Note: the PDK is modified. The flow below ran on IHP SG13G2 with a modified .lib file, in which the cells' delays, pin capacitances and power were randomly rescaled. The results are therefore not those of the original IHP SG13G2. The other PDK files (.lef, .gds, wire RC) are unchanged.

--- src/rtl/auth_pkg.sv ---
// Shared definitions for the challenge issuer: session states, challenge
// width and the LFSR feedback function used to draw fresh challenges.
package auth_pkg;

  localparam int CHAL_W = 4;

  // Feedback taps for x^4 + x^3 + 1 (bits 3 and 2 of the state).
  localparam logic [CHAL_W-1:0] LFSR_TAPS = 4'b1100;

  typedef enum logic [2:0] {
    IDLE      = 3'd0,
    ISSUE     = 3'd1,
    WAIT_RESP = 3'd2,
    SETTLE    = 3'd3,
    EVAL      = 3'd4,
    LOCKOUT   = 3'd5
  } state_t;

  // Shift left, feeding back the XOR of the tapped bits into bit 0.
  function automatic logic [CHAL_W-1:0] lfsr_next(input logic [CHAL_W-1:0] s);
    return {s[CHAL_W-2:0], ^(s & LFSR_TAPS)};
  endfunction

endpackage

--- src/rtl/auth_lfsr4.sv ---
// 4-bit maximal-length LFSR. It holds its state until adv_i is raised and
// exposes both the current state and the value it will take next.
module auth_lfsr4
  import auth_pkg::*;
#(
  parameter logic [CHAL_W-1:0] SEED = 4'b1011
) (
  input  logic              clk,
  input  logic              reset,
  input  logic              adv_i,
  output logic [CHAL_W-1:0] state_o,
  output logic [CHAL_W-1:0] next_o
);

  // An all-zero state would lock the LFSR up, so a zero seed becomes 1.
  localparam logic [CHAL_W-1:0] SEED_EFF = (SEED == '0) ? CHAL_W'(1) : SEED;

  logic [CHAL_W-1:0] lfsr_q;

  assign next_o  = lfsr_next(lfsr_q);
  assign state_o = lfsr_q;

  // Load the seed on reset; otherwise step only when asked.
  always_ff @(posedge clk) begin
    if (!reset) begin
      lfsr_q <= SEED_EFF;
    end else if (adv_i) begin
      lfsr_q <= next_o;
    end
  end

endmodule

--- src/rtl/challenge_issuer.sv ---
// Session controller in front of the challenge/response authenticator:
// issues a fresh challenge, captures the client's response, samples the
// authenticator verdict and enforces timeout and failure lockout.
module challenge_issuer
  import auth_pkg::*;
#(
  parameter logic [CHAL_W-1:0] SEED           = 4'b1011,
  parameter int                TIMEOUT_CYCLES = 16,
  parameter int                MAX_FAILS      = 3,
  parameter int                LOCKOUT_CYCLES = 64
) (
  input  logic              clk,
  input  logic              reset,
  input  logic              start,
  input  logic              resp_valid,
  input  logic [CHAL_W-1:0] response_in,
  input  logic              auth_ok,
  output logic [CHAL_W-1:0] challenge,
  output logic              challenge_valid,
  output logic [CHAL_W-1:0] response,
  output logic              busy,
  output logic              session_ok,
  output logic              session_fail,
  output logic              timeout,
  output logic              locked,
  output logic [1:0]        fail_count
);

  state_t            state_q, state_d;
  logic [CHAL_W-1:0] challenge_q, challenge_d;
  logic [CHAL_W-1:0] response_q, response_d;
  logic [7:0]        timer_q, timer_d;
  logic [7:0]        lock_cnt_q, lock_cnt_d;
  logic [1:0]        fail_count_q, fail_count_d;
  logic              ok_q, ok_d;
  logic              fail_q, fail_d;
  logic              timeout_q, timeout_d;

  logic              lfsr_adv;
  logic [CHAL_W-1:0] lfsr_state;
  logic [CHAL_W-1:0] lfsr_nxt;
  logic              fail_event;
  logic [1:0]        fail_inc;

  auth_lfsr4 #(.SEED(SEED)) u_lfsr (
    .clk     (clk),
    .reset   (reset),
    .adv_i   (lfsr_adv),
    .state_o (lfsr_state),
    .next_o  (lfsr_nxt)
  );

  // Failure count saturates at 3 so it can never wrap back to zero.
  assign fail_inc = (fail_count_q == 2'd3) ? 2'd3 : fail_count_q + 2'd1;

  // Next-state logic: sequence the session and decide pass/fail/lockout.
  always_comb begin
    state_d      = state_q;
    challenge_d  = challenge_q;
    response_d   = response_q;
    timer_d      = timer_q;
    lock_cnt_d   = lock_cnt_q;
    fail_count_d = fail_count_q;
    ok_d         = 1'b0;
    fail_d       = 1'b0;
    timeout_d    = 1'b0;
    lfsr_adv     = 1'b0;
    fail_event   = 1'b0;

    case (state_q)
      IDLE: begin
        if (start) state_d = ISSUE;
      end
      ISSUE: begin
        lfsr_adv    = 1'b1;
        challenge_d = lfsr_nxt;
        timer_d     = 8'd0;
        state_d     = WAIT_RESP;
      end
      WAIT_RESP: begin
        timer_d = timer_q + 8'd1;
        // A response arriving on the expiry cycle takes priority.
        if (resp_valid) begin
          response_d = response_in;
          state_d    = SETTLE;
        end else if (timer_q == 8'(TIMEOUT_CYCLES - 1)) begin
          fail_event = 1'b1;
          timeout_d  = 1'b1;
        end
      end
      SETTLE: begin
        // Inputs to the authenticator are stable; its verdict lands this edge.
        state_d = EVAL;
      end
      EVAL: begin
        if (auth_ok) begin
          ok_d         = 1'b1;
          fail_count_d = 2'd0;
          state_d      = IDLE;
        end else begin
          fail_event = 1'b1;
        end
      end
      LOCKOUT: begin
        lock_cnt_d = lock_cnt_q + 8'd1;
        if (lock_cnt_q == 8'(LOCKOUT_CYCLES - 1)) begin
          fail_count_d = 2'd0;
          state_d      = IDLE;
        end
      end
      default: state_d = IDLE;
    endcase

    if (fail_event) begin
      fail_d       = 1'b1;
      fail_count_d = fail_inc;
      if (fail_inc == 2'(MAX_FAILS)) begin
        lock_cnt_d = 8'd0;
        state_d    = LOCKOUT;
      end else begin
        state_d = IDLE;
      end
    end
  end

  // State register; reset abandons any session without emitting a pulse.
  always_ff @(posedge clk) begin
    if (!reset) begin
      state_q      <= IDLE;
      challenge_q  <= '0;
      response_q   <= '0;
      timer_q      <= 8'd0;
      lock_cnt_q   <= 8'd0;
      fail_count_q <= 2'd0;
      ok_q         <= 1'b0;
      fail_q       <= 1'b0;
      timeout_q    <= 1'b0;
    end else begin
      state_q      <= state_d;
      challenge_q  <= challenge_d;
      response_q   <= response_d;
      timer_q      <= timer_d;
      lock_cnt_q   <= lock_cnt_d;
      fail_count_q <= fail_count_d;
      ok_q         <= ok_d;
      fail_q       <= fail_d;
      timeout_q    <= timeout_d;
    end
  end

  assign challenge       = challenge_q;
  assign response        = response_q;
  assign challenge_valid = (state_q == WAIT_RESP);
  assign busy            = (state_q != IDLE);
  assign locked          = (state_q == LOCKOUT);
  assign session_ok      = ok_q;
  assign session_fail    = fail_q;
  assign timeout         = timeout_q;
  assign fail_count      = fail_count_q;

endmodule
--- config.mk ---
export PLATFORM = ihp-sg13g2
export DESIGN_NAME = challenge_issuer
export DESIGN_NICKNAME = d
export VERILOG_FILES = /design/src/rtl/auth_pkg.sv /design/src/rtl/auth_lfsr4.sv /design/src/rtl/challenge_issuer.sv
export SDC_FILE = /design/constraint.sdc
export NUM_CORES = 1
export LEC_CHECK = 0
export BUFFER_PORTS_ARGS = -buffer_cell sg13g2_buf_2
export CAP_MARGIN = 20
export CELL_PAD_IN_SITES_DETAIL_PLACEMENT = 1
export CELL_PAD_IN_SITES_GLOBAL_PLACEMENT = 1
export CORE_UTILIZATION = 50
export CTS_BUF_LIST = sg13g2_buf_8
export CTS_CLUSTER_SIZE = 5
export DETAILED_ROUTE_END_ITERATION = 8
export LIB_FILES = /design/modified/sg13g2_stdcell_typ_1p20V_25C.lib
export PLACE_DENSITY = 0.94
export SLEW_MARGIN = 30
export SYNTH_ARGS = -nofsm -noshare
export SYNTH_HDL_FRONTEND = slang
export SYNTH_SLANG_ARGS = --single-unit
--- constraint.sdc ---
create_clock -name clk -period 3.7 [get_ports clk]
set_clock_uncertainty 0.15 [all_clocks]
set_input_delay 0.74 -clock clk [delete_from_list [all_inputs] [get_ports clk]]
set_output_delay 0.74 -clock clk [all_outputs]
set_load 0.01 [all_outputs]
--- ihp-sg13g2_excerpts/config.mk ---
# Excerpt of ihp-sg13g2/config.mk
# The design's config.mk overrides what is set with ?=.
export DONT_USE_CELLS += \
sg13g2_lgcp_1 \
sg13g2_sighold \
sg13g2_slgcp_1 \
sg13g2_dfrbp_2
export IO_PLACER_V ?= Metal2
export IO_PLACER_H ?= Metal3
export MIN_ROUTING_LAYER    ?= Metal2
export MAX_ROUTING_LAYER    ?= Metal5
--- ihp-sg13g2_excerpts/tech.lef ---
# Excerpt of ihp-sg13g2/lef/sg13g2_tech.lef
LAYER Metal1
  TYPE ROUTING ;
  DIRECTION HORIZONTAL ;
  PITCH 0.42 ;
  WIDTH 0.16 ;
END Metal1
LAYER Metal2
  TYPE ROUTING ;
  DIRECTION VERTICAL ;
  PITCH 0.48 ;
  WIDTH 0.20 ;
END Metal2
LAYER Metal3
  TYPE ROUTING ;
  DIRECTION HORIZONTAL ;
  PITCH 0.42 ;
  WIDTH 0.20 ;
END Metal3
LAYER Metal4
  TYPE ROUTING ;
  DIRECTION VERTICAL ;
  PITCH 0.48 ;
  WIDTH 0.20 ;
END Metal4
LAYER Metal5
  TYPE ROUTING ;
  DIRECTION HORIZONTAL ;
  PITCH 0.42 ;
  WIDTH 0.20 ;
END Metal5
# Excerpt of ihp-sg13g2/lef/sg13g2_stdcell.lef
SITE CoreSite
  CLASS CORE ;
  SIZE 0.48 BY 3.78 ;
END CoreSite
--- ihp-sg13g2_excerpts/setRC.tcl ---
# Excerpt of ihp-sg13g2/setRC.tcl
# Resistance in kohm and capacitance in pF, per um of wire. Final timing uses extracted values instead.
set_layer_rc -layer Metal2 -resistance 2.53519E-03 -capacitance 1.69121E-04
set_layer_rc -layer Metal3 -resistance 1.54329E-03 -capacitance 1.82832E-04
set_layer_rc -layer Metal4 -resistance 6.31424E-04 -capacitance 1.66454E-04
set_layer_rc -layer Metal5 -resistance 6.84051E-04 -capacitance 8.57431E-05
set_wire_rc -signal -resistance 2.07259E-03 -capacitance 1.73072E-04
set_wire_rc -clock -resistance 2.48603E-03 -capacitance 1.44812E-04
--- ihp-sg13g2_excerpts/modified/cells.lib ---
/* Modified .lib (not the original IHP SG13G2 values) */
/* Excerpt of the modified library that the flow read. Cells: for some kinds of gate, the type with
   the most instances after synthesis (run 1). Some cells of the worst setup path after layout (run
   1) are included. Delay tables are given for some arcs of that path, cut to the rows and columns
   near its slews and loads. Of an arc's conditions, only those that set its delay on the path are
   kept. The other tables are samples, cut to their first index points. Everything else is left out.
   */
/* /design/modified/sg13g2_stdcell_typ_1p20V_25C.lib (modified) */
library (sg13g2_stdcell_typ_1p20V_25C) {
  delay_model : table_lookup;
  capacitive_load_unit (1,pf);
  leakage_power_unit : "1pW";
  time_unit : "1ns";
  voltage_unit : "1V";
  nom_voltage : 1.2;
  power_lut_template (POWER_7x7ds1) {
    variable_1 : input_transition_time;
    variable_2 : total_output_net_capacitance;
  }
  lu_table_template (TIMING_DELAY_7x7ds1) {
    variable_1 : input_net_transition;
    variable_2 : total_output_net_capacitance;
  }
  power_lut_template (passive_POWER_7x1ds1) {
    variable_1 : input_transition_time;
  }
  cell (sg13g2_a21oi_1) {
    area : 9.072;
    cell_leakage_power : 136.228;
    pin (Y) {
      direction : "output";
      function : "!((A1*A2)+B1)";
      internal_power () {
        related_pin : "B1";
        rise_power (POWER_7x7ds1) {
          index_1 ("0.0186, 0.0966");
          index_2 ("0.001, 0.0234, 0.039");
          values ( \
            "0.00130082, 0.00156036, 0.00153642", \
            "0.00126634, 0.00141601, 0.00144387" \
          );
        }
      }
    }
    pin (A1) {
      direction : "input";
      capacitance : 0.00256183;
      rise_capacitance : 0.00253803;
      fall_capacitance : 0.00258563;
    }
    pin (A2) {
      direction : "input";
      capacitance : 0.00259207;
      rise_capacitance : 0.00263145;
      fall_capacitance : 0.00255269;
    }
    pin (B1) {
      direction : "input";
      capacitance : 0.00244655;
      rise_capacitance : 0.00250648;
      fall_capacitance : 0.00238662;
    }
  }
  cell (sg13g2_a22oi_1) {
    area : 10.8486;
    pin (Y) {
      direction : "output";
      function : "!((A1*A2)+(B1*B2))";
      timing () {
        related_pin : "A1";
        timing_sense : negative_unate;
        timing_type : combinational;
        when : "(A2 * B1)";
        cell_fall (TIMING_DELAY_7x7ds1) {
          index_1 ("0.174, 0.3294");
          index_2 ("0.001, 0.0234, 0.039");
          values ( \
            "0.0858554, 0.195016, 0.255402", \
            "0.111396, 0.248147, 0.318274" \
          );
        }
      }
    }
    pin (A1) {
      direction : "input";
      capacitance : 0.00263807;
      rise_capacitance : 0.00261848;
      fall_capacitance : 0.00265765;
    }
    pin (A2) {
      direction : "input";
      capacitance : 0.00263134;
      rise_capacitance : 0.002675;
      fall_capacitance : 0.00258768;
    }
    pin (B1) {
      direction : "input";
      capacitance : 0.00258219;
      rise_capacitance : 0.00269879;
      fall_capacitance : 0.0024656;
    }
    pin (B2) {
      direction : "input";
      capacitance : 0.00256308;
      rise_capacitance : 0.00261697;
      fall_capacitance : 0.0025092;
    }
  }
  cell (sg13g2_and3_1) {
    area : 12.7008;
    cell_leakage_power : 258.125;
    pin (X) {
      direction : "output";
      function : "(A*B*C)";
      timing () {
        related_pin : "A";
        timing_sense : positive_unate;
        timing_type : combinational;
        cell_rise (TIMING_DELAY_7x7ds1) {
          index_1 ("0.0186, 0.0966, 0.174");
          index_2 ("0.001, 0.0234");
          values ( \
            "0.119568, 0.220126", \
            "0.161861, 0.263098", \
            "0.192649, 0.295928" \
          );
        }
      }
    }
    pin (A) {
      direction : "input";
      capacitance : 0.00245965;
      rise_capacitance : 0.00245274;
      fall_capacitance : 0.00246655;
    }
    pin (B) {
      direction : "input";
      capacitance : 0.00243898;
      rise_capacitance : 0.00247983;
      fall_capacitance : 0.00239812;
    }
    pin (C) {
      direction : "input";
      capacitance : 0.00244681;
      rise_capacitance : 0.00249931;
      fall_capacitance : 0.0023943;
    }
  }
  cell (sg13g2_buf_1) {
    area : 7.2576;
    cell_leakage_power : 175.404;
    pin (X) {
      direction : "output";
      function : "A";
      timing () {
        related_pin : "A";
        timing_sense : positive_unate;
        timing_type : combinational;
        cell_rise (TIMING_DELAY_7x7ds1) {
          index_1 ("0.0186, 0.0966, 0.174");
          index_2 ("0.001, 0.0234, 0.039");
          values ( \
            "0.0432398, 0.100324, 0.138235", \
            "0.0721876, 0.129828, 0.167801", \
            "0.0902956, 0.148578, 0.186478" \
          );
        }
      }
    }
    pin (A) {
      direction : "input";
      capacitance : 0.00244446;
      rise_capacitance : 0.00247615;
      fall_capacitance : 0.00241277;
    }
  }
  cell (sg13g2_dfrbpq_1) {
    area : 48.9888;
    cell_leakage_power : 888.298;
    pin (Q) {
      direction : "output";
      function : "IQ";
      timing () {
        related_pin : "CLK";
        timing_sense : non_unate;
        timing_type : rising_edge;
        cell_rise (TIMING_DELAY_7x7ds1) {
          index_1 ("0.0186, 0.0966");
          index_2 ("0.0234, 0.039");
          values ( \
            "0.259221, 0.3099", \
            "0.303851, 0.354667" \
          );
        }
      }
    }
    pin (CLK) {
      direction : "input";
      capacitance : 0.00207726;
      rise_capacitance : 0.00222701;
      fall_capacitance : 0.00190255;
      internal_power () {
        rise_power (passive_POWER_7x1ds1) {
          index_1 ("0.0186, 0.0966, 0.174");
          values ( \
            "0.00684902, 0.00660951, 0.00662588" \
          );
        }
      }
    }
    pin (D) {
      direction : "input";
      capacitance : 0.00106471;
      rise_capacitance : 0.00105715;
      fall_capacitance : 0.00107229;
    }
    pin (RESET_B) {
      direction : "input";
      capacitance : 0.00381499;
      rise_capacitance : 0.00382244;
      fall_capacitance : 0.00380879;
    }
    ff (IQ,IQN) {
      clear : "RESET_B'";
      clocked_on : "CLK";
      next_state : "D";
    }
  }
  cell (sg13g2_inv_1) {
    area : 5.4432;
    cell_leakage_power : 78.124;
    pin (Y) {
      direction : "output";
      function : "!(A)";
      timing () {
        related_pin : "A";
        timing_sense : negative_unate;
        timing_type : combinational;
        cell_rise (TIMING_DELAY_7x7ds1) {
          index_1 ("0.0186, 0.0966, 0.174");
          index_2 ("0.001, 0.0234, 0.039");
          values ( \
            "0.0207703, 0.0857459, 0.129418", \
            "0.0402317, 0.128653, 0.174065", \
            "0.0499539, 0.16264, 0.213349" \
          );
        }
      }
    }
    pin (A) {
      direction : "input";
      capacitance : 0.0026954;
      rise_capacitance : 0.00274405;
      fall_capacitance : 0.00264677;
    }
  }
  cell (sg13g2_nand2_1) {
    area : 7.2576;
    cell_leakage_power : 157.616;
    pin (Y) {
      direction : "output";
      function : "!(A*B)";
    }
    pin (A) {
      direction : "input";
      capacitance : 0.00230874;
      rise_capacitance : 0.00234211;
      fall_capacitance : 0.00227538;
    }
    pin (B) {
      direction : "input";
      capacitance : 0.0023825;
      rise_capacitance : 0.00247682;
      fall_capacitance : 0.00228816;
    }
  }
  cell (sg13g2_nand4_1) {
    area : 10.8864;
    pin (Y) {
      direction : "output";
      function : "!(A*B*C*D)";
      timing () {
        related_pin : "A";
        timing_sense : negative_unate;
        timing_type : combinational;
        cell_fall (TIMING_DELAY_7x7ds1) {
          index_1 ("0.0966, 0.174, 0.3294");
          index_2 ("0.001, 0.0234");
          values ( \
            "0.0907793, 0.293756", \
            "0.110856, 0.329992", \
            "0.139591, 0.395478" \
          );
        }
      }
    }
    pin (A) {
      direction : "input";
      capacitance : 0.00229682;
      rise_capacitance : 0.00232198;
      fall_capacitance : 0.00227166;
    }
    pin (B) {
      direction : "input";
      capacitance : 0.00240827;
      rise_capacitance : 0.00248558;
      fall_capacitance : 0.00233095;
    }
    pin (C) {
      direction : "input";
      capacitance : 0.00242326;
      rise_capacitance : 0.00251074;
      fall_capacitance : 0.00233578;
    }
    pin (D) {
      direction : "input";
      capacitance : 0.00239947;
      rise_capacitance : 0.00249702;
      fall_capacitance : 0.00230194;
    }
  }
  cell (sg13g2_nor2_1) {
    area : 7.2576;
    cell_leakage_power : 88.7281;
    pin (Y) {
      direction : "output";
      function : "!(A+B)";
      timing () {
        related_pin : "A";
        timing_sense : negative_unate;
        timing_type : combinational;
        cell_fall (TIMING_DELAY_7x7ds1) {
          index_1 ("0.3294, 0.6408");
          index_2 ("0.001, 0.0234");
          values ( \
            "0.110964, 0.271424", \
            "0.145825, 0.371946" \
          );
        }
      }
      internal_power () {
        related_pin : "B";
        rise_power (POWER_7x7ds1) {
          index_1 ("0.0186, 0.0966");
          index_2 ("0.001, 0.0234");
          values ( \
            "0.00152439, 0.00180951", \
            "0.00146746, 0.00163666" \
          );
        }
      }
    }
    pin (A) {
      direction : "input";
      capacitance : 0.0022197;
      rise_capacitance : 0.00219889;
      fall_capacitance : 0.0022405;
    }
    pin (B) {
      direction : "input";
      capacitance : 0.00213091;
      rise_capacitance : 0.00218472;
      fall_capacitance : 0.0020771;
    }
  }
  cell (sg13g2_o21ai_1) {
    area : 9.072;
    cell_leakage_power : 243.149;
    pin (Y) {
      direction : "output";
      function : "!((A1+A2)*B1)";
      timing () {
        related_pin : "A2";
        timing_sense : negative_unate;
        timing_type : combinational;
        cell_rise (TIMING_DELAY_7x7ds1) {
          index_1 ("0.0966, 0.174, 0.3294");
          index_2 ("0.001, 0.0234, 0.039");
          values ( \
            "0.103719, 0.297351, 0.424465", \
            "0.12808, 0.338418, 0.466049", \
            "0.163225, 0.414761, 0.549913" \
          );
        }
      }
    }
    pin (A1) {
      direction : "input";
      capacitance : 0.00249495;
      rise_capacitance : 0.00256349;
      fall_capacitance : 0.0024264;
    }
    pin (A2) {
      direction : "input";
      capacitance : 0.00247204;
      rise_capacitance : 0.00261038;
      fall_capacitance : 0.00233371;
    }
    pin (B1) {
      direction : "input";
      capacitance : 0.00237513;
      rise_capacitance : 0.00244172;
      fall_capacitance : 0.00230853;
    }
  }
  cell (sg13g2_or2_1) {
    area : 9.072;
    cell_leakage_power : 125.236;
    pin (X) {
      direction : "output";
      function : "(A+B)";
      timing () {
        related_pin : "A";
        timing_sense : positive_unate;
        timing_type : combinational;
        cell_rise (TIMING_DELAY_7x7ds1) {
          index_1 ("0.0186, 0.0966, 0.174");
          index_2 ("0.001, 0.0234, 0.039");
          values ( \
            "0.072713, 0.15782, 0.213848", \
            "0.120654, 0.206436, 0.262533", \
            "0.151571, 0.238475, 0.294519" \
          );
        }
      }
    }
    pin (A) {
      direction : "input";
      capacitance : 0.00172812;
      rise_capacitance : 0.00172151;
      fall_capacitance : 0.00173473;
    }
    pin (B) {
      direction : "input";
      capacitance : 0.00160798;
      rise_capacitance : 0.00164427;
      fall_capacitance : 0.00157169;
    }
  }
  cell (sg13g2_tiehi) {
    area : 7.2576;
    cell_leakage_power : 81.8732;
    pin (L_HI) {
      direction : "output";
      function : "1";
    }
  }
  cell (sg13g2_xor2_1) {
    area : 14.5152;
    cell_leakage_power : 373.33;
    pin (X) {
      direction : "output";
      function : "(A^B)";
      timing () {
        related_pin : "A";
        timing_sense : non_unate;
        timing_type : combinational;
        cell_rise (TIMING_DELAY_7x7ds1) {
          index_1 ("0.0186, 0.0966, 0.174");
          index_2 ("0.001, 0.0234, 0.039");
          values ( \
            "0.0781058, 0.253587, 0.373774", \
            "0.116162, 0.29761, 0.418188", \
            "0.139451, 0.334668, 0.456255" \
          );
        }
      }
    }
    pin (A) {
      direction : "input";
      capacitance : 0.00471112;
      rise_capacitance : 0.00476719;
      fall_capacitance : 0.00465504;
    }
    pin (B) {
      direction : "input";
      capacitance : 0.0042112;
      rise_capacitance : 0.00427775;
      fall_capacitance : 0.00414465;
    }
  }
}
(results with the modified .lib)
---- After elaboration in Yosys (flattened, before gate mapping) ----
Cells that the tools add are included.
Widths: inputs -> output; s select.
word-level totals
  register bits after elaboration ......... 36
  bits of input ports ..................... 9
  output and inout port bits .............. 16
operators by class
  add/sub/neg operators ................... 3
  eq/ne operators ......................... 13
  muxes and demuxes ....................... 23
  reduce and logical (&&, ||, !) cells .... 10
operators with widths
  operator             count
  $mux 8               3
  $mux 3               6
  $pmux 3 s6           1
  $add 8x1->8 const B  2
  $pmux 8 s2           1
  $eq 8x4->1 const B   1
  $eq 8x6->1 const B   1
  $mux 2               4
  $eq 3x2->1 const B   2
  $eq 3x3->1 const B   2
  $mux 1               6
  $ne 3x3->1 const B   2
  $reduce_and 2->1     3
  $reduce_bool 3->1    2
  $eq 2x2->1 const B   2
  $pmux 2 s2           1
  $reduce_and 4->1     1
  $reduce_xor 4->1     1
  $eq 3x1->1 const B   1
  $logic_not 3->1      1
  $ne 3x1->1 const B   1
  $ne 3x2->1 const B   1
  $reduce_and 3->1     1
  $add 2x1->2 const B  1
  other kinds (2)      2

---- Longest topological paths before layout ----
Gate-level depths: netlist (run 1).
  depth after elaboration ................. 6
  depth in mapped cells ................... 6

---- Cells and area by module ----
A second synthesis (run 1) with hierarchy kept.
second synthesis, totals
  cells, all modules ...................... 190
  area total of the unflattened synthesis .. 3,187.8 µm²
by module, submodules not included
  module            instances  cells each  area an instance (µm²)  seq. area each (µm²)
  challenge_issuer  1          169         2,837.6                 1,567.6
  auth_lfsr4        1          21          350.1                   196.0

---- Least setup slack after synthesis (run 1) ----
OpenSTA, ideal clock, no wires.
  kind .................................... input to register
  from .................................... in resp_valid
  to ...................................... reg lock_cnt_q[6]
  setup time .............................. 0.144 ns
  arrival ................................. 1.253 ns
  required time ........................... 3.406 ns
  path slack .............................. 2.153 ns
  stages on the path ...................... 5
  path through ............................ nor2b_1 -> a22oi_1 -> o21ai_1 -> buf_2 -> nor2_1
on the way
  word-level cells in the longest chain between the ends .. 3
ends and longest elaborated chain
  element               RTL line                 text
  from (decl)           challenge_issuer.sv:15   input logic resp_valid,
  $mux 1                challenge_issuer.sv:83   if (resp_valid) begin
  $pmux 1 s2            challenge_issuer.sv:70   case (state_q)
  $mux 8                challenge_issuer.sv:114  if (fail_event) begin
  to (signal assigned)  challenge_issuer.sv:143  lock_cnt_q <= lock_cnt_d;
  to (decl)             challenge_issuer.sv:33   logic [7:0] lock_cnt_q, lock_cnt_d;
Every way passes these cells.
A chain may end at the register's enable or synchronous reset.

---- Worst setup path in the final report (run 1) ----
  from .................................... reg timer_q[0]
  to ...................................... reg lock_cnt_q[2]
on the way
  word-level cells in the longest chain between the ends .. 5
ends and longest elaborated chain
  element                 RTL line                 text
  from (decl)             challenge_issuer.sv:32   logic [7:0] timer_q, timer_d;
  from (signal assigned)  challenge_issuer.sv:142  timer_q <= timer_d;
  $eq 8x4->1              challenge_issuer.sv:86   end else if (timer_q == 8'(TIMEOUT_CYCLES - 1)) begin
  $mux 1                  challenge_issuer.sv:86
  $mux 1                  challenge_issuer.sv:83
  $pmux 1 s2              challenge_issuer.sv:70
  $mux 8                  challenge_issuer.sv:114
Every way passes these cells.

---- The excerpt's cells in the synthesized netlist (run 1) ----
cells by type
  library cell      count  total area (µm²)
  dfrbpq_1          35     1,714.6
  a21oi_1           24     217.7
  nor2_1            24     174.2
  nand2_1           20     145.2
  o21ai_1           11     99.8
  xor2_1            8      116.1
  buf_1             6      43.5
  inv_1             6      32.7
  or2_1             3      27.2
  and3_1            2      25.4
  nand4_1           2      21.8
  a22oi_1           2      21.7
  tiehi             1      7.3
  other types (11)  35     359.3
  all cells         179    3,006.4

---- Cell delays on the worst setup path of the routed design (run 1) ----
Extracted parasitics: loads include the wires, and delays are computed at the effective capacitance, not at the whole load.
launch
  kind .................................... register to register
  launch clock arrival .................... 0.1425 ns
arc by arc
  library cell  pins      transitions   input wire delay (ns)  input transition (ns)  fanout  load capacitance (pF)  cell delay (ns)
  dfrbpq_1      CLK to Q  rise to rise  0.0000                 0.0200                 6       0.0247                 0.2642
  nand4_1       A to Y    rise to fall  0.0002                 0.1243                 4       0.0165                 0.2423
  nor3_2        C to Y    fall to rise  0.0002                 0.2350                 8       0.0291                 0.3095
  a22oi_1       A1 to Y   rise to fall  0.0002                 0.2985                 6       0.0228                 0.2341
  o21ai_1       A2 to Y   fall to rise  0.0001                 0.1770                 8       0.0290                 0.3857
  nor2_1        A to Y    rise to fall  0.0005                 0.3717                 1       0.0048                 0.1446
at the end point
  arrival ................................. 1.7241 ns
  required time ........................... 3.5265 ns
  path slack .............................. 1.8024 ns

(results with the modified .lib)
==> impl_summary.md, run 1 <==
Worst setup path
In this run the critical register-to-register path is captured at lock_cnt_q[2]$_SDFF_PN0_. STA puts the critical path data required time at 3530 ps. The largest fanout on the critical path is 8. The data arrival at the endpoint of the critical path is 1720 ps.

The worst setup path is of the reg -> reg kind. The kind of start point of the critical path is a flop. The worst-case reg-to-reg path depth is 5.

The setup slack of the worst register-to-register path is 1800 ps. The beginning of the worst register-to-register path is timer_q[0]$_SDFFE_PN0P_. The worst setup path is captured at a flop.

Hold path
The cell count of the worst hold path is 1. The min-delay analysis places its worst path in the category reg -> reg. The worst hold path terminates at timer_q[3]$_SDFFE_PN0P_. The startpoint identified for the worst hold timing path is timer_q[3]$_SDFFE_PN0P_.

Synthesis
Sorting the synthesized cells by area gives the leading types as dfrbpq_1, a21oi_1, nor2_1, nand2_1, nand3_1. The count of unique library cells instantiated by Yosys is 24. The count of mapped cells out of synthesis is 179. The synthesized design contains 35 register bits. The sequential area share after synthesis is 0.570. Of the post-synthesis cell area, the dominant cell type holds 0.570. The synthesized design spends more area on one cell type than any other, namely dfrbpq_1. The count of yosys warnings during synthesis is 1. The cell area after technology mapping is 3010 um^2.

Dividing the synthesized area by the synthesized cell count gives 16.8 um^2.

Floorplan
During tapcell insertion the tool placed 0 well taps. Measured along the x axis, the die boundary spans 113 um. The initial cell density of the core is 0.515.

The core area is 5840 um^2. The floorplan has 20 rows. The die covers 12700 um^2.

The vertical extent of the die is 113 um. The number of placed I/O pins is 25.

CTS
TritonCTS created 9 clock buffers. The TritonCTS clock tree is done. In this run, post-CTS repair resized a total of 0 instances. In this run, post-CTS hold repair placed 0 buffers. For this design, the sink count on the clock tree is 35.

Once the clock tree was built, the setup fixing pass inserted 0 buffers. The clock network latency to the later pin of the worst-skew pair is 150 ps. The clock passes through at most 2 buffers.

The cell sitting at the root of the clock tree is a buf_8. The clock transition time at the flip-flop clock pins of the worst setup and hold paths is 20 ps. The maximum level of the CTS H-tree is 3.

STA
Setup repair after global routing left no endpoint under its margin. The aggregate negative setup slack is 0 ps. The share of the clock period used by the worst path is 0.513. Measured against its own limit, the worst slew margin works out to 0.852. For the pin with the worst max-slew slack, the measured transition is 372 ps. The number of hold violations in the final report came to 0.

The final-report setup violation count is 0. Based on the critical path, the design can be clocked at up to 527 MHz. After layout, the worst setup slack is 1800 ps. The max-fanout violation count is 0.

The final count of pins violating max slew is 0. The worst path needs 1900 ps of the cycle, external delays included.

Placement
After legalization and detailed placement, the total HPWL measured 4140 um. The placer's final routability congestion estimate is 0.454. The worst setup slack before clock tree synthesis is 1690 ps. The count of buffers added on input and output ports is 24.

Global route
The total routing usage reported by global routing is 0.0706. The initial antenna violation count is 0. The first global-routing pass estimated 9730 um of wire. The maximum number of pins on one net before global-route repair is 9.

The number of global-route vias before repair is 1492. For this run the aggregate overflow at the end of global routing stands at 0.

Cells and area
The layout overhead on the synthesized area is 22.6%. The number of inserted diodes is 0. At the end of the flow, the number of nets in the layout was 254. The library cells used most frequently in the layout, excluding fill and tap cells, are dfrbpq_1, tiehi, nor2_1, a21oi_1, buf_2. Of the cells placed in the final design, the portion with a size suffix greater than 1 is 0.137.

Power
The relative contribution of combinational cells to total power is 0.084. The internal power contribution is 0.000509 W. The part of the power in registers is 0.515. The leakage power is 186 nW. The analysis attributes to net switching a power of 0.000145 W. Of the total power, the share spent switching nets is 0.222. The worst-case vdd ir drop is 0.00159 V. For this design the ratio of total power to cell area is 177 nW/um^2. The relative contribution of the clock network to total power is 0.401.

Routing
The per-cell via count in the routed design is 5.68. The first detailed-routing pass ran for 4 iterations. In the final routing, the length of wire on Metal2 measures 3290 um. For this block, the initial DRC count from the detailed router was 106. The routed wire length per instance is 23.5 um. The post-detailed-route DRC marker count is 0. The post-detailed-route count of antenna-violating nets is 0. The total Metal3 wirelength after detailed routing is 2400 um. In the detailed route, the total length drawn on Metal4 is 134 um. The aggregate routed wire length is 5830 um. The routed layout has 1409 vias.

Run
The max capacitance violation total is 0.

Status
The flow ran to the end, and the final reports show no timing, DRC or antenna violations.
==> layout make-up <==
type | count | area (um^2)
Clock buffer | 9 | 212
Clock inverter | 5 | 27.2
Fill cell | 395 | 2160
Inverter | 6 | 32.7
Multi-Input combinational cell | 130 | 1200
Sequential cell | 35 | 1710
Tie cell | 35 | 254
Timing Repair Buffer | 28 | 247
==> Yosys cell counts <==
| cell | n |
|---|---|
| nor3_2 | 1 |
| nand2b_1 | 2 |
| xor2_1 | 8 |
| and3_1 | 2 |
| nor4_1 | 2 |
| inv_1 | 6 |
| o21ai_1 | 11 |
| or2_1 | 3 |
| tiehi | 1 |
| nand4_1 | 2 |
| nor3_1 | 3 |
| buf_1 | 6 |
| dfrbpq_1 | 35 |
| nor2_1 | 24 |
| and2_1 | 1 |
| a21o_1 | 1 |
| xnor2_1 | 3 |
| a22oi_1 | 2 |
| nand3b_1 | 3 |
| buf_2 | 1 |
| nor2b_1 | 4 |
| nand3_1 | 14 |
| nand2_1 | 20 |
| a21oi_1 | 24 |
==> critical path, stage by stage (launching register included) <==
cell	delay, ps
dfrbpq_1	260
nand4_1	240
nor3_2	310
a22oi_1	230
o21ai_1	390
nor2_1	140
==> per-stage QoR <==
| stage | hold slack [ps] | std cells | total power (W) | utilization | cell area, um^2 |
|---|---|---|---|---|---|
| finish | 171 | 248 | 0.000654 | 0.631 | 3690 |
| detailed placement | 158 | 234 | 0.000391 | 0.590 | 3450 |
| global placement | 160 | 234 | 0.000389 | 0.590 | 3450 |
| CTS | 171 | 248 | 0.000657 | 0.631 | 3690 |
| floorplan | 134 | 213 | 0.000368 | - | 3250 |
| global route | 186 | 248 | 0.000689 | 0.631 | 3690 |
==> worst max-delay path by stage <==
stage | start | to | cells past startpoint | slack (ps)
detailed placement | resp_valid | lock_cnt_q[2]$_SDFF_PN0_ | 5 | 1690
global placement | resp_valid | lock_cnt_q[4]$_SDFF_PN0_ | 5 | 1760
finish | timer_q[0]$_SDFFE_PN0P_ | lock_cnt_q[2]$_SDFF_PN0_ | 5 | 1800
floorplan | resp_valid | lock_cnt_q[6]$_SDFF_PN0_ | 5 | 2150
CTS | timer_q[0]$_SDFFE_PN0P_ | lock_cnt_q[2]$_SDFF_PN0_ | 5 | 1800
global route | timer_q[0]$_SDFFE_PN0P_ | lock_cnt_q[0]$_SDFF_PN0_ | 5 | 1500
==> registers in the layout, indices dropped and copies added, names as in the netlist <==
| name | count |
|---|---|
| fail_count | 2 |
| session_fail | 1 |
| u_lfsr.state_o | 3 |
| timer_q | 8 |
| state_q | 3 |
| timeout | 1 |
| lock_cnt_q | 8 |
| session_ok | 1 |
| response | 4 |
| challenge | 4 |
==> routing by layer <==
| layer | track usage | vias up | share of wire |
|---|---|---|---|
| Metal1 | - | 734 | - |
| Metal3 | 0.102 | 23 | 0.41 |
| Metal4 | 0 | 0 | 0.023 |
| Metal2 | 0.192 | 652 | 0.56 |
| Metal5 | 0 | - | 0 |
==> power groups by stage <==
| stage | sequential, W | combinational, W | clock (W) |
|---|---|---|---|
| after floorplan | 0.000338 | 0.0000305 | 0 |
| after detailed placement | 0.000339 | 0.0000523 | 0 |
| after global routing | 0.000339 | 0.0000645 | 0.000286 |
| final | 0.000337 | 0.0000548 | 0.000262 |
| after CTS | 0.000337 | 0.0000547 | 0.000265 |
| after global placement | 0.000338 | 0.0000505 | 0 |
==> logic make-up after synthesis <==
kind of cell              after synthesis  share of synthesized area
other                                   1                    0.00241
AOI/OAI and AO/OA                      38                      0.117
and+or+nand+nor                        81                      0.229
xor gates and xnor gates               11                     0.0531
DFF                                    35                      0.570
buffers and inverters                  13                     0.0284
(Power assumes the default switching activity.)
==> inputs of run 2 (changes only) <==
Settings changed: CORE_UTILIZATION 50 to 42, PLACE_DENSITY 0.94 to 0.85.
Clock period 3.7 ns to 1.6 ns, I/O delays scaled along.
(results with the modified .lib)
==> run 2 against run 1 <==
Effect of this change: utilization fell by 9.1 points; routed wire length fell by 9.7%; sequential power rose by 130%; clock power rose by 130%; combinational power rose by 130%; register-to-register slack got worse by 1700 ps; first-iteration DRC count fell by 33%; flip-flop and latch count did not move; maximum frequency rose by 25%; design area rose by 2.4%; global-route usage fell by 1.4 points; critical path depth rose by 2; highest routed layer unchanged.
==> impl_summary.md, run 2 (synthesis results as in run 1) <==
CTS
The clock transition time at the flip-flop clock pins of the worst setup and hold paths was 20 ps (about the same). The clock network latency to the later pin of the worst-skew pair is 150 ps (about the same). The number of buffers inserted during clock tree synthesis is 9 (unchanged). The master cell of the clock root buffer is buf_8.

TritonCTS built the clock tree. The buffer depth of the longest clock path is 2 (unchanged). The total clock sinks is 35 (unchanged). The maximum level of the CTS H-tree is 3 (unchanged).

Floorplan
The initial cell density of the core came to 0.430 (-0.0842). The total die area is 14300 um^2 (+13%). The number of core rows is 22 (+10%). The vertical extent of the die came to 120 um (+6.3%). The die outline width is 120 um (+6.3%). The number of placed I/O pins is 25 (unchanged). The well-tap cell count was 0 (unchanged). The core area came to 6990 um^2 (+20%).

STA
The max-fanout violation count is 0 (unchanged). The final-report setup violation count was 0 (unchanged). The pin slew with the least headroom to its limit came to 285 ps (-86.6 ps).

The relative max-transition margin is 0.886 (+0.0345). The upper clock frequency limit is 659 MHz (+25%). The aggregate negative setup slack came to 0 ps (unchanged). The share of the clock period used by the worst path was 0.948 (+0.435). The minimum hold slack is 169 ps (-1.53 ps). The final worst slack is 83.1 ps (-1720 ps).

The final count of pins violating max slew is 0 (unchanged). The number of hold violations in the final report was 0 (unchanged). The clock period minus final worst setup slack is 1520 ps (-381 ps).

Placement
The cell area after placement was 3510 um^2 (+1.7%). The worst setup slack before clock tree synthesis was 72.9 ps (-1620 ps). The placer's final routability congestion estimate came to 0.459 (+1.0%). The count of port buffers added during placement was 24 (unchanged). The estimated wirelength of the detail-placed design was 4050 um (-2.2%).

Cells and area
Compared with the post-synthesis result, the final layout area differs by 25.6%. The proportion of layout cells with a drive suffix above 1 is 0.143 (+0.00631). The count of nets after finishing is 264 (+3.9%). The number of filler instances in the final layout is 494 (+25%). The area occupied by multi-input gates is 1210 um^2 (+1.2%).

The number of inserted diodes is 0 (unchanged). The cell area after layout is 3780 um^2 (+2.4%). The largest registers in the layout are lock_cnt_q (8), timer_q (8).

The footprint of the flip-flops and latches came to 1710 um^2 (unchanged). The top cell types in the final layout, fill and taps aside, are dfrbpq_1, tiehi, buf_2.

Hold path
The cell count of the worst hold path is 1 (unchanged). The class of the worst hold path is reg -> reg.

Worst setup path
The data arrival at the endpoint of the critical path is 1370 ps (-350 ps). Among the stages of the critical path, the cell type that occurs most often is nand4_1. The path type of the worst setup path is reg -> reg. The critical path capture point type is a flop.

The maximum cell stage delay along the critical path is 250 ps (-140 ps). The setup slack of the worst register-to-register path is 80 ps (-1720 ps). The required time at the endpoint of the critical path came to 1450 ps (-2080 ps). The worst-case reg-to-reg path depth came to 7 (+2). The largest fanout on the critical path is 6 (-2). On the critical path, the stage with the largest delay is an instance of dfrbpq_1. Traced cell by cell, the critical path runs through nand4_1 > buf_2 > nor3_2 > buf_1 > nand4_1 > or2_1 > a21oi_1.

STA classifies the critical path startpoint as a flop.

Power
The worst-case vdd ir drop is 0.00256 V (+61%). The leakage power is 278 nW (+49%). The relative contribution of the clock network to total power is 0.397 (-0.004). The relative contribution of combinational cells to total power is 0.084 (about the same). The net load switching power was 0.000320 W (+120%). The internal power contribution is 0.00118 W (+130%). The power density relative to cell area is 397 nW/um^2 (+120%). The part of the power in registers came to 0.518 (+0.003). The switching portion of total power is 0.213 (-0.00863). The total chip power came to 0.00150 W (+130%).

Routing
The aggregate routed wire length was 5270 um (-9.7%). The number of iterations in the first detailed-routing pass is 4 (unchanged). The post-detailed-route count of antenna-violating nets is 0 (unchanged). The total via count in the routed design is 1344 (-4.6%). The post-detailed-route DRC marker count is 0 (unchanged).

The number of DRC markers in iteration 0 is 71 (-33%). The per-cell via count in the routed design is 5.21 (-8.3%). The routed wire length per instance is 20.4 um (-13%).

Global route
The initial antenna violation count is 0 (unchanged). The aggregate global routing overflow is 0 (unchanged). The global-route wire length before repair is 8740 um (-10%). The total routing usage reported by global routing is 0.0563 (-0.0144).

The maximum number of pins on one net before global-route repair is 9 (unchanged). The number of global-route vias before repair is 1447 (-3.0%).

Status
The flow ran to the end, and the final reports show no timing, DRC or antenna violations.

Run
The max capacitance violation total came to 0 (unchanged).
[run 2: timing repair]
item                       in CTS  in global routing
hold buffers                    0                  0
setup endpoints to repair       0                 13
resized for setup               0                  2
setup buffers                   0                  2
[run 2: layer usage]
layer	up-vias	share of wire	global-route usage	wire (um)
Metal4	0	0.0019	0	10
Metal3	6	0.41	0.0821	2160
Metal5	-	0	0	0
Metal1	753	-	-	-
Metal2	585	0.59	0.152	3090
[run 2: worst max-delay path: cells and delay by family (launching register included)]
family / cells / cell delay, ps
AO/OA/AOI/OAI: 1 / 60
buffers and inverters: 2 / 250
flip-flops: 1 / 250
AND/OR/NAND/NOR: 4 / 680
[run 2: final timing paths]
kind / startpoint / to
worst max-delay path: timer_q[0]$_SDFFE_PN0P_ / timer_q[7]$_SDFFE_PN0P_
worst min-delay path: timer_q[3]$_SDFFE_PN0P_ / timer_q[3]$_SDFFE_PN0P_
worst max register to register: timer_q[0]$_SDFFE_PN0P_ / timer_q[7]$_SDFFE_PN0P_
worst min register to register: timer_q[3]$_SDFFE_PN0P_ / timer_q[3]$_SDFFE_PN0P_
[run 2: metrics by stage]
step | std cells | utilization
final | 258 | 0.541
after global routing | 258 | 0.541
after CTS | 256 | 0.536
after detailed placement | 242 | 0.502
after global placement | 242 | 0.502
after floorplan | 213 | -
[run 2: cell type report]
cell class	count	share of cell area
Clock buffer	9	0.0562
Clock inverter	5	0.00721
Inverter	6	0.00865
Multi-Input combinational cell	130	0.321
Sequential cell	35	0.454
Tie cell	35	0.0673
Timing Repair Buffer	38	0.0851
[run 2: power groups by stage]
stage                     Combinational (W)  Clock [W]  Sequential [W]
final                              0.000127   0.000596        0.000778
after detailed placement           0.000128          0        0.000783
after global placement             0.000125          0        0.000783
after global routing               0.000151   0.000656        0.000781
after floorplan                   0.0000706          0        0.000781
after CTS                          0.000129   0.000610        0.000778
==> inputs of run 3 (changes only) <==
Settings changed: RECOVER_POWER from default to 50.
(results with the modified .lib)
==> run 3 against run 2 <==
Effect of this change: clock power hardly changed; via count is 0.52% higher; global-route usage stayed put; setup slack worse by 5.6 ps; critical path type unchanged; critical path depth stayed put; flip-flop and latch count stayed put; maximum frequency is 0.37% lower; combinational power is 3% lower; design area is 0.67% lower; sequential power hardly changed; die area stayed put; utilization is 0.36 points lower.
==> impl_summary.md, run 3 (synthesis results as in run 1) <==
Status
The run finished with clean final reports.

Cells and area
The number of inserted diodes came to 0 (unchanged). The area occupied by multi-input gates is 1210 um^2 (unchanged). From synthesis to final layout, the design area changed by 24.7%. In the final layout, the registers with the most flip-flops are lock_cnt_q (8), timer_q (8).

The final cell count without fillers is 258 (unchanged). The footprint of the flip-flops and latches is 1710 um^2 (unchanged). The final core utilization is 0.537 (-0.00364). The count of nets after finishing is 264 (unchanged). The proportion of layout cells with a drive suffix above 1 was 0.0891 (-0.0543). The cell area after layout is 3750 um^2 (-0.67%). The number of filler instances in the final layout is 493 (-0.20%). The top cell types in the final layout, fill and taps aside, are dfrbpq_1, tiehi, buf_1.

Hold path
The endpoint of the worst hold-timing path is response[3]$_SDFFE_PN0P_. The launch point of the worst hold path is response[3]$_SDFFE_PN0P_. The cell count of the worst hold path is 2 (+1). The class of the worst hold path is reg -> reg.

Worst setup path
STA classifies the critical path startpoint as a flop. The setup slack of the worst register-to-register path is 80 ps (about the same). Counting stages on the worst path, the most repeated cell is nand4_1. The worst register-to-register path begins at timer_q[0]$_SDFFE_PN0P_.

In this run the critical register-to-register path is captured at timer_q[7]$_SDFFE_PN0P_. The data arrival at the endpoint of the critical path came to 1370 ps (about the same). The critical path capture point type is a flop. The required time at the endpoint of the critical path came to 1450 ps (about the same). The slowest stage of the critical path is the dfrbpq_1 cell.

The largest fanout on the critical path was 6 (unchanged). The worst-case reg-to-reg path depth is 7 (unchanged). The signal on the critical path passes through nand4_1 > buf_2 > nor3_2 > buf_1 > nand4_1 > or2_1 > a21oi_1. The setup path with the least slack is of type reg -> reg. The most critical setup path has its startpoint at timer_q[0]$_SDFFE_PN0P_. The maximum cell stage delay along the critical path is 240 ps (about the same).

STA
The max-fanout violation count is 0 (unchanged). The pin slew with the least headroom to its limit was 284 ps (-0.719 ps). The final worst slack is 77.5 ps (-5.64 ps).

The relative max-transition margin is 0.887 (about the same). The clock period minus final worst setup slack is 1520 ps (+5.64 ps). The final count of pins violating max slew is 0 (unchanged). The number of hold violations in the final report is 0 (unchanged). The minimum hold slack is 171 ps (+1.75 ps). The final-report setup violation count came to 0 (unchanged). The share of the clock period used by the worst path is 0.952 (+0.00352). The upper clock frequency limit is 657 MHz (-0.37%).

Routing
The total via count in the routed design is 1351 (+0.52%). The aggregate routed wire length came to 5250 um (-0.30%). The number of iterations in the first detailed-routing pass is 4 (unchanged). The post-detailed-route count of antenna-violating nets came to 0 (unchanged). The post-detailed-route DRC marker count is 0 (unchanged). The number of DRC markers in iteration 0 is 72 (+1.4%).

The per-cell via count in the routed design is 5.24 (+0.52%). The routed wire length per instance is 20.4 um (-0.30%).

Power
The leakage power came to 279 nW (+0.51%). The power density relative to cell area came to 399 nW/um^2 (+0.46%). The internal power contribution is 0.00118 W (-0.33%).

The relative contribution of the clock network to total power is 0.399 (+0.002). The net load switching power came to 0.000321 W (+0.19%). The relative contribution of combinational cells to total power is 0.082 (-0.002). The switching portion of total power is 0.214 (+0.000878).

The worst-case vdd ir drop came to 0.00258 V (+1.1%). The part of the power in registers is 0.519 (about the same).

Global route
The aggregate global routing overflow is 0 (unchanged). The global-route wire length before repair is 8740 um (unchanged). The number of global-route vias before repair came to 1447 (unchanged).

The total routing usage reported by global routing is 0.0563 (unchanged). The initial antenna violation count is 0 (unchanged). The maximum number of pins on one net before global-route repair is 9 (unchanged).

CTS
TritonCTS built the clock tree. The maximum level of the CTS H-tree is 3 (unchanged). The cts-stage hold buffer count came to 0 (unchanged). The buffer depth of the longest clock path is 2 (unchanged). CTS placed an instance of buf_8 at the clock tree root. The number of buffers inserted during clock tree synthesis is 9 (unchanged). The clock transition time at the flip-flop clock pins of the worst setup and hold paths is 20 ps (about the same). The clock network latency to the later pin of the worst-skew pair is 150 ps (about the same). The total clock sinks is 35 (unchanged).

Floorplan
The die outline width is 120 um (unchanged). The well-tap cell count was 0 (unchanged). The total die area is 14300 um^2 (unchanged).

The initial cell density of the core was 0.430 (unchanged). The core area is 6990 um^2 (unchanged). The number of core rows is 22 (unchanged). The vertical extent of the die is 120 um (unchanged). The number of placed I/O pins is 25 (unchanged).

Placement
The worst setup slack before clock tree synthesis is 72.9 ps (unchanged). The cell area after placement is 3510 um^2 (unchanged). The count of port buffers added during placement was 24 (unchanged). The number of placed cells counting well taps is 242 (unchanged).

The estimated wirelength of the detail-placed design is 4050 um (unchanged). The placer's final routability congestion estimate is 0.459 (unchanged).

Run
The max capacitance violation total came to 0 (unchanged).
## run 3: cell count changes in the layout (fill, tap and decap cells not counted)
cell | before | now
buf_2 | 25 | 11
buf_1 | 13 | 27
## run 3: worst max-delay path by stage
stage                                     to  slack, ps  cells past startpoint
global route         timer_q[7]$_SDFFE_PN0P_        -40                      7
CTS                 lock_cnt_q[6]$_SDFF_PN0_         60                      6
finish               timer_q[7]$_SDFFE_PN0P_         80                      7
global placement    lock_cnt_q[4]$_SDFF_PN0_        110                      6
floorplan           lock_cnt_q[6]$_SDFF_PN0_        240                      6
detailed placement  lock_cnt_q[6]$_SDFF_PN0_         70                      6
## run 3: power groups by stage
stage	registers (W)	logic, W	clock network [W]
after floorplan	0.000781	0.0000706	0
after global routing	0.000781	0.000147	0.000656
after global placement	0.000783	0.000125	0
after CTS	0.000778	0.000129	0.000610
after detailed placement	0.000783	0.000128	0
final	0.000777	0.000123	0.000597
## run 3: worst max-delay path: cells and delay by family, from the launching register on
kind	cells	cell delay (ps)
AO/OA/AOI/OAI	1	60
buffers and inverters	2	250
AND/OR/NAND/NOR	4	680
flip-flops	1	240
## run 3: per-layer routing
layer / wire, um / GRT usage / vias up
Metal1: - / - / 753
Metal2: 3060 / 0.152 / 592
Metal3: 2180 / 0.0821 / 6
Metal4: 8 / 0 / 0
Metal5: 0 / 0 / -
## run 3: layout make-up
| cell class | instances | area share |
|---|---|---|
| repair buffers | 38 | 0.0789 |
| tie cells | 35 | 0.0677 |
| flip-flops and latches | 35 | 0.457 |
| multi-input cells | 130 | 0.324 |
| clock buffers | 9 | 0.0566 |
| clock inverters | 5 | 0.00726 |
| inverters | 6 | 0.00871 |
## run 3: repair_timing
item / CTS / global route
setup buffers: 0 / 2
resized for setup: 0 / 2
endpoints found under the setup margin: 0 / 13
## run 3: through the flow
step	total power [W]	TNS (ps)
after global routing	0.00158	-64.2
final	0.00150	0
after detailed placement	0.000911	0
after floorplan	0.000852	0
after CTS	0.00152	0
after global placement	0.000907	0
